File: src/rtl/relay_pkg.sv
// Shared constants and sizing helpers for the credit-based relay station.
package relay_pkg;

    localparam int unsigned DEF_DATA_WIDTH = 32;
    localparam int unsigned DEF_DEPTH      = 2;
    localparam int unsigned DEF_LEVEL      = 2;
    localparam int unsigned DEF_CONNECT    = 1;

    // Receive FIFOs at or above this many entries use a pointer-addressed RAM array.
    localparam int unsigned RAM_THRESHOLD  = 128;

    // Credits cover the full round trip (LEVEL out, LEVEL back, plus the two
    // registered hops at the counter and the FIFO) plus the extra buffering.
    function automatic int unsigned calc_credits(input int unsigned depth,
                                                 input int unsigned level);
        return depth + 2 * level + 2;
    endfunction

    function automatic int unsigned calc_cnt_width(input int unsigned credits);
        return $clog2(credits + 1);
    endfunction

endpackage

File: src/rtl/relay_credit_fifo.sv
// First-word fall-through receive FIFO with occupancy and sticky overflow flag.
module relay_credit_fifo import relay_pkg::*; #(
    parameter int unsigned DATA_WIDTH = DEF_DATA_WIDTH,
    parameter int unsigned DEPTH      = 8,
    localparam int unsigned CNT_WIDTH = calc_cnt_width(DEPTH)
) (
    input  logic                  clk,
    input  logic                  reset,
    input  logic                  i_wr,
    input  logic [DATA_WIDTH-1:0] i_wdata,
    input  logic                  i_rd,
    output logic                  o_empty_n,
    output logic [DATA_WIDTH-1:0] o_rdata,
    output logic [CNT_WIDTH-1:0]  o_count,
    output logic                  o_overflow
);

    localparam int unsigned AW = (DEPTH > 1) ? $clog2(DEPTH) : 1;

    logic [CNT_WIDTH-1:0]  r_count;
    logic                  r_overflow;
    logic                  w_full;
    logic                  w_wr_acc;
    logic                  w_rd_acc;
    logic [DATA_WIDTH-1:0] w_head;

    assign w_full   = (r_count == CNT_WIDTH'(DEPTH));
    assign w_wr_acc = i_wr & ~w_full;
    assign w_rd_acc = i_rd & (r_count != '0);

    // Occupancy tracking; a write into a full FIFO is dropped and flagged forever.
    always_ff @(posedge clk) begin
        if (reset) begin
            r_count    <= '0;
            r_overflow <= 1'b0;
        end else begin
            r_count <= r_count + CNT_WIDTH'(w_wr_acc) - CNT_WIDTH'(w_rd_acc);
            if (i_wr && w_full) begin
                r_overflow <= 1'b1;
            end
        end
    end

    if (DEPTH < RAM_THRESHOLD) begin : g_shift
        logic [DATA_WIDTH-1:0] r_mem [DEPTH];
        logic [AW-1:0]         w_wr_idx;

        // When popping, the write lands one slot lower because everything shifts down.
        assign w_wr_idx = w_rd_acc ? AW'(r_count - CNT_WIDTH'(1)) : AW'(r_count);

        // Head lives in slot 0; pops shift the array toward it.
        always_ff @(posedge clk) begin
            if (w_rd_acc) begin
                for (int i = 0; i < int'(DEPTH) - 1; i++) begin
                    r_mem[i] <= r_mem[i + 1];
                end
            end
            if (w_wr_acc) begin
                r_mem[w_wr_idx] <= i_wdata;
            end
        end

        assign w_head = r_mem[0];
    end else begin : g_ram
        logic [DATA_WIDTH-1:0] r_ram [DEPTH];
        logic [AW-1:0]         r_wr_ptr;
        logic [AW-1:0]         r_rd_ptr;

        // Circular read/write pointers wrapping at DEPTH.
        always_ff @(posedge clk) begin
            if (reset) begin
                r_wr_ptr <= '0;
                r_rd_ptr <= '0;
            end else begin
                if (w_wr_acc) begin
                    r_wr_ptr <= (r_wr_ptr == AW'(DEPTH - 1)) ? '0 : r_wr_ptr + AW'(1);
                end
                if (w_rd_acc) begin
                    r_rd_ptr <= (r_rd_ptr == AW'(DEPTH - 1)) ? '0 : r_rd_ptr + AW'(1);
                end
            end
        end

        // Storage array, write port only.
        always_ff @(posedge clk) begin
            if (w_wr_acc) begin
                r_ram[r_wr_ptr] <= i_wdata;
            end
        end

        assign w_head = r_ram[r_rd_ptr];
    end

    assign o_empty_n  = (r_count != '0);
    assign o_rdata    = o_empty_n ? w_head : '0;
    assign o_count    = r_count;
    assign o_overflow = r_overflow;

endmodule

File: src/rtl/relay_station_credit.sv
// Credit-based relay station: write-side credit counter, LEVEL-stage forward
// pipe, FWFT receive FIFO and LEVEL-stage credit return pipe.
module relay_station_credit import relay_pkg::*; #(
    parameter int unsigned DATA_WIDTH = DEF_DATA_WIDTH,
    parameter int unsigned DEPTH      = DEF_DEPTH,
    parameter int unsigned LEVEL      = DEF_LEVEL,
    parameter int unsigned CONNECT    = DEF_CONNECT,
    localparam int unsigned CREDITS   = calc_credits(DEPTH, LEVEL),
    localparam int unsigned CNT_WIDTH = calc_cnt_width(CREDITS)
) (
    input  logic                  clk,
    input  logic                  reset,
    output logic                  if_full_n,
    input  logic                  if_write_ce,
    input  logic                  if_write,
    input  logic [DATA_WIDTH-1:0] if_din,
    output logic                  if_empty_n,
    input  logic                  if_read_ce,
    input  logic                  if_read,
    output logic [DATA_WIDTH-1:0] if_dout,
    output logic [CNT_WIDTH-1:0]  if_count,
    output logic                  err_overflow
);

    if (CONNECT != 0) begin : g_link
        logic [CNT_WIDTH-1:0]  r_cnt;
        logic [CNT_WIDTH-1:0]  w_cnt_next;
        logic                  w_push;
        logic                  w_pop;
        logic                  w_credit_ret;
        logic                  w_fifo_wr;
        logic [DATA_WIDTH-1:0] w_fifo_din;
        logic                  w_empty_n;

        // full_n is decoded purely from the counter register.
        assign if_full_n  = (r_cnt != '0);
        assign w_push     = if_write & if_write_ce & if_full_n;
        assign w_pop      = if_read & if_read_ce & w_empty_n;
        assign if_empty_n = w_empty_n;
        assign w_cnt_next = r_cnt - CNT_WIDTH'(w_push) + CNT_WIDTH'(w_credit_ret);

        // Credit counter: one credit spent per push, one restored per returned token.
        always_ff @(posedge clk) begin
            if (reset) begin
                r_cnt <= CNT_WIDTH'(CREDITS);
            end else begin
                r_cnt <= w_cnt_next;
            end
        end

        // Credit bounds: never spend without a credit, never exceed CREDITS.
        always_ff @(posedge clk) begin
            if (!reset) begin
                assert (!(w_push && (r_cnt == '0)));
                assert (int'(r_cnt) + int'(w_credit_ret) <= int'(CREDITS) + int'(w_push));
            end
        end

        if (LEVEL == 0) begin : g_direct
            assign w_fifo_wr    = w_push;
            assign w_fifo_din   = if_din;
            assign w_credit_ret = w_pop;
        end else begin : g_piped
            for (genvar g = 0; g < LEVEL; g++) begin : g_stage
                logic                  r_vld;
                logic                  r_ret;
                logic [DATA_WIDTH-1:0] r_data;
                logic                  w_vld_in;
                logic                  w_ret_in;
                logic [DATA_WIDTH-1:0] w_data_in;

                if (g == 0) begin : g_first
                    assign w_vld_in  = w_push;
                    assign w_data_in = if_din;
                    assign w_ret_in  = w_pop;
                end else begin : g_next
                    assign w_vld_in  = g_stage[g - 1].r_vld;
                    assign w_data_in = g_stage[g - 1].r_data;
                    assign w_ret_in  = g_stage[g - 1].r_ret;
                end

                // Forward valid and return token bits; the only pipe state that resets.
                always_ff @(posedge clk) begin
                    if (reset) begin
                        r_vld <= 1'b0;
                        r_ret <= 1'b0;
                    end else begin
                        r_vld <= w_vld_in;
                        r_ret <= w_ret_in;
                    end
                end

                // Free-running data stage, qualified downstream by r_vld.
                always_ff @(posedge clk) begin
                    r_data <= w_data_in;
                end
            end

            assign w_fifo_wr    = g_stage[LEVEL - 1].r_vld;
            assign w_fifo_din   = g_stage[LEVEL - 1].r_data;
            assign w_credit_ret = g_stage[LEVEL - 1].r_ret;
        end

        relay_credit_fifo #(
            .DATA_WIDTH (DATA_WIDTH),
            .DEPTH      (CREDITS)
        ) u_fifo (
            .clk        (clk),
            .reset      (reset),
            .i_wr       (w_fifo_wr),
            .i_wdata    (w_fifo_din),
            .i_rd       (w_pop),
            .o_empty_n  (w_empty_n),
            .o_rdata    (if_dout),
            .o_count    (if_count),
            .o_overflow (err_overflow)
        );
    end else begin : g_open
        // Disconnected link: no state, all outputs idle.
        logic w_unused;
        assign w_unused     = ^{clk, reset, if_write_ce, if_write, if_din, if_read_ce, if_read};
        assign if_full_n    = 1'b0;
        assign if_empty_n   = 1'b0;
        assign if_dout      = '0;
        assign if_count     = '0;
        assign err_overflow = 1'b0;
    end

endmodule

File: config.mk
export PLATFORM = asap7
export DESIGN_NAME = relay_station_credit
export DESIGN_NICKNAME = d
export VERILOG_FILES = /design/src/rtl/relay_pkg.sv /design/src/rtl/relay_credit_fifo.sv /design/src/rtl/relay_station_credit.sv
export SDC_FILE = /design/constraint.sdc
export NUM_CORES = 1
export LEC_CHECK = 0
export BUFFER_PORTS_ARGS = -buffer_cell BUFx2_ASAP7_75t_R
export CELL_PAD_IN_SITES_DETAIL_PLACEMENT = 1
export CELL_PAD_IN_SITES_GLOBAL_PLACEMENT = 2
export CORE_ASPECT_RATIO = 2
export CORE_MARGIN = 0.5
export CORE_UTILIZATION = 43
export CORNER = BC
export CTS_CLUSTER_SIZE = 28
export DETAILED_ROUTE_END_ITERATION = 7
export HOLD_SLACK_MARGIN = 8.0
export PLACE_DENSITY_LB_ADDON = 0.08
export SLEW_MARGIN = 20
export SYNTH_ARGS = -nofsm -noshare
export SYNTH_HDL_FRONTEND = slang
export SYNTH_SLANG_ARGS = --single-unit
File: constraint.sdc
# times in ps, capacitances in fF
create_clock -name clk -period 290 [get_ports clk]
set_input_delay 29 -clock clk [delete_from_list [all_inputs] [get_ports clk]]
set_output_delay 29 -clock clk [all_outputs]
set_load 2 [all_outputs]
==> out/metrics.yaml <==
status: "finished clean"
drv_cap: 0
crit_chain: "AND4x2, BUFx3, BUFx6f, NOR2x1, BUFx2"
worstSkewPairLatency_ps: 68
ant_nets: 0
critPathRequiredTime_ps: 261
grt_pass1_vias: 15900
clock-skew-final_ps: 7.16
clock_sinks: 333
cp-end-kind: "output pin"
p_leak_nw: 163
hold_start: "if_read_ce"
cp_data_arrival_time_ps: 256
final_common_cell: "DFFHQNx1"
async_reset_ff_frac: 0
drive_above_1_share: 0.417
first_pass_iters: 4
slowest_delay_ps: 46
clkTransAtPathRegs_ps: 15
max_freq_mhz: 3510
r2r-start: "g_link.u_fifo.o_count[3]"
r2r-end: "g_link.u_fifo.g_shift.r_mem[0][8]"
worst_pin_slew_ps: 132
initial_utilization: 0.436
yosysSeqAreaShare: 0.415
preCtsSetupSlack_ps: 43.3
power_density_mw_per_mm2: 27100
pwr-share-clk: 0.179
sw_frac_of_total: 0.322
cts_max_path_buffers: 3
comb_power_share: 0.389
avgSynthCellArea_um2: 0.145
n_antenna_cell: 0
period_share: 0.984
drt-wirelength-per-cell_um: 3.02
cts_tree: "built"
dp_hpwl_um: 3740
internal-power_w: 0.00473
hold_depth: 5
grt_pass1_wl_um: 9040
holdWs_ps: 11.3
cp_max_fo: 44
period_minus_slack_ps: 285
min_to: "g_link.u_fifo.o_count[1]"
coreArea_um2: 536
most-common-layout-cells: "332 x DFFHQNx1, 248 x BUFx2, 229 x OA21x2"
synth.distinct_cells: 29
path_class: "register to output pin"
via_per_inst: 7.88
rows: 121
syn_inst: 1613
worstSetupStartpointType: "register"
dieWidth_um: 17.5
area_growth_pct: 9.90
die_h_um: 34.0
cpMaxStageDelayCell: "DFFHQNx2"
wl_um: 6050
yosys_register_bits: 333
track_usage: 0.122
syn_area_um2: 234
peakVddDrop_mv: 14.7
yosys_warnings: 1
nets: 1790
globalplace.congestion: 0.547
p_sw_w: 0.00225
hold_class: "primary input to register"
seqPwrFrac: 0.432
clock-root-buffer: "BUFx8"
stdcell_count: 2002
via_count: 15800
grt_start_max_net_pins: 86
ios: 77
grt-ovfl-total: 0
syn_nets: 1653
drtIter0Drc: 318
fin_total_pwr_w: 0.00698
setup_viol_count_final: 0
h-tree-depth: 1
synth_flop_cell: "DFFHQNx1"
fin_util: 0.479
r2r_setup_slack_ps: 36
post-route-drc-count: 0
reg2reg_depth: 6
numCtsBuffers: 17
port_buffers: 76
rsz0062_at_grt: "true"
dpl.cell_count: 1795
max_slew_margin: 0.587
hold_viol: 0
dieArea_um2: 594
slew_violations: 0
fin_ws_ps: 4.73
-- cells in the mapped netlist (34+ instances only) --
library cell  number  share of area
AND2x2            40          0.015
DFFHQNx1         333           0.42
OR3x1            104          0.039
OA21x2           229           0.10
OAI21x1          226           0.11
NOR2x1            37          0.014
AO21x1           195          0.073
AOI21x1           38          0.019
INVx1             45         0.0084
BUFx2            153          0.048
AO211x2           96          0.096
BUFx3             34          0.013
-- layout make-up --
type	instances	area, um^2
fill	3259	279
multi-input combinational	1032	119
sequential	333	97.1
timing repair buffer	320	25.5
tap	242	7.06
clock buffer	27	6.65
inverter	46	2.03
clock inverter	2	0.146
-- registers in the layout, summed over array words and instances, names as in the netlist --
| name | flops |
|---|---|
| g_link.u_fifo.o_count | 4 |
| g_link.g_piped.g_stage.r_data | 64 |
| g_link.r_cnt | 4 |
| g_link.g_piped.g_stage.r_vld | 2 |
| g_link.u_fifo.g_shift.r_mem | 256 |
| g_link.g_piped.g_stage.r_ret | 2 |
| g_link.u_fifo.o_overflow | 1 |
-- power by group through the flow --
| stage | Sequential (W) | Clock (W) | Combinational [W] |
|---|---|---|---|
| 5_1_grt | 0.00304 | 0.00131 | 0.00283 |
| 2_1_floorplan | 0.00297 | 0 | 0.00240 |
| 3_5_place_dp | 0.00309 | 0 | 0.00262 |
| 3_3_place_gp | 0.00309 | 0 | 0.00259 |
| 6_report | 0.00301 | 0.00125 | 0.00272 |
| 4_1_cts | 0.00303 | 0.00127 | 0.00269 |
-- timing repair --
item,4_1_cts,5_1_grt
pin swaps,1,1
gates resized for setup,0,3
hold buffers,170,0
setup buffers,3,5
endpoints found under the hold margin,44,0
setup endpoints to repair,27,30
-- cells by family (layout without fill, tap and decap cells) --
logic type,count (synthesis),after routing,synth area share
AND/OR/NAND/NOR,206,206,0.0791
adder cells (fa/ha/maj),2,2,0.00175
buffers and inverters,248,395,0.0782
AO/OA/AOI/OAI,818,818,0.422
flip-flops,333,333,0.415
XOR/XNOR,6,6,0.00412
-- stage by stage --
step | instance area (um^2) | setup TNS [ps]
2_1_floorplan | 234 | 0
3_3_place_gp | 237 | 0
3_5_place_dp | 237 | 0
4_1_cts | 256 | 0
5_1_grt | 257 | -3.92
6_report | 257 | 0
-- per-layer routing --
| layer | track usage | part of all wire | routed length [um] |
|---|---|---|---|
| M6 | 0 | 0 | 0 |
| M3 | 0.307 | 0.60 | 3640 |
| M2 | 0.236 | 0.34 | 2050 |
| M5 | 0.0207 | 0.020 | 122 |
| M7 | 0 | 0 | 0 |
| M4 | 0.0134 | 0.039 | 236 |
-- critical path, delay by kind of cell, from the launching register on --
family | cells | cell delay [ps]
and+or+nand+nor | 2 | 56
buffers and inverters | 3 | 55
DFF | 1 | 46
-- worst max-delay path by stage --
stage | endpoint | from | depth (start not counted)
5_1_grt | if_dout[25] | g_link.u_fifo.o_count[3] | 5
6_report | if_dout[31] | g_link.u_fifo.o_count[3] | 5
3_5_place_dp | g_link.u_fifo.o_count[2] | g_link.u_fifo.o_count[3] | 7
3_3_place_gp | g_link.u_fifo.o_count[2] | g_link.u_fifo.o_count[3] | 7
2_1_floorplan | g_link.u_fifo.o_count[2] | g_link.u_fifo.o_count[0] | 10
4_1_cts | if_dout[21] | g_link.u_fifo.o_count[3] | 5
No activity file was read; power rests on OpenSTA's default activity.
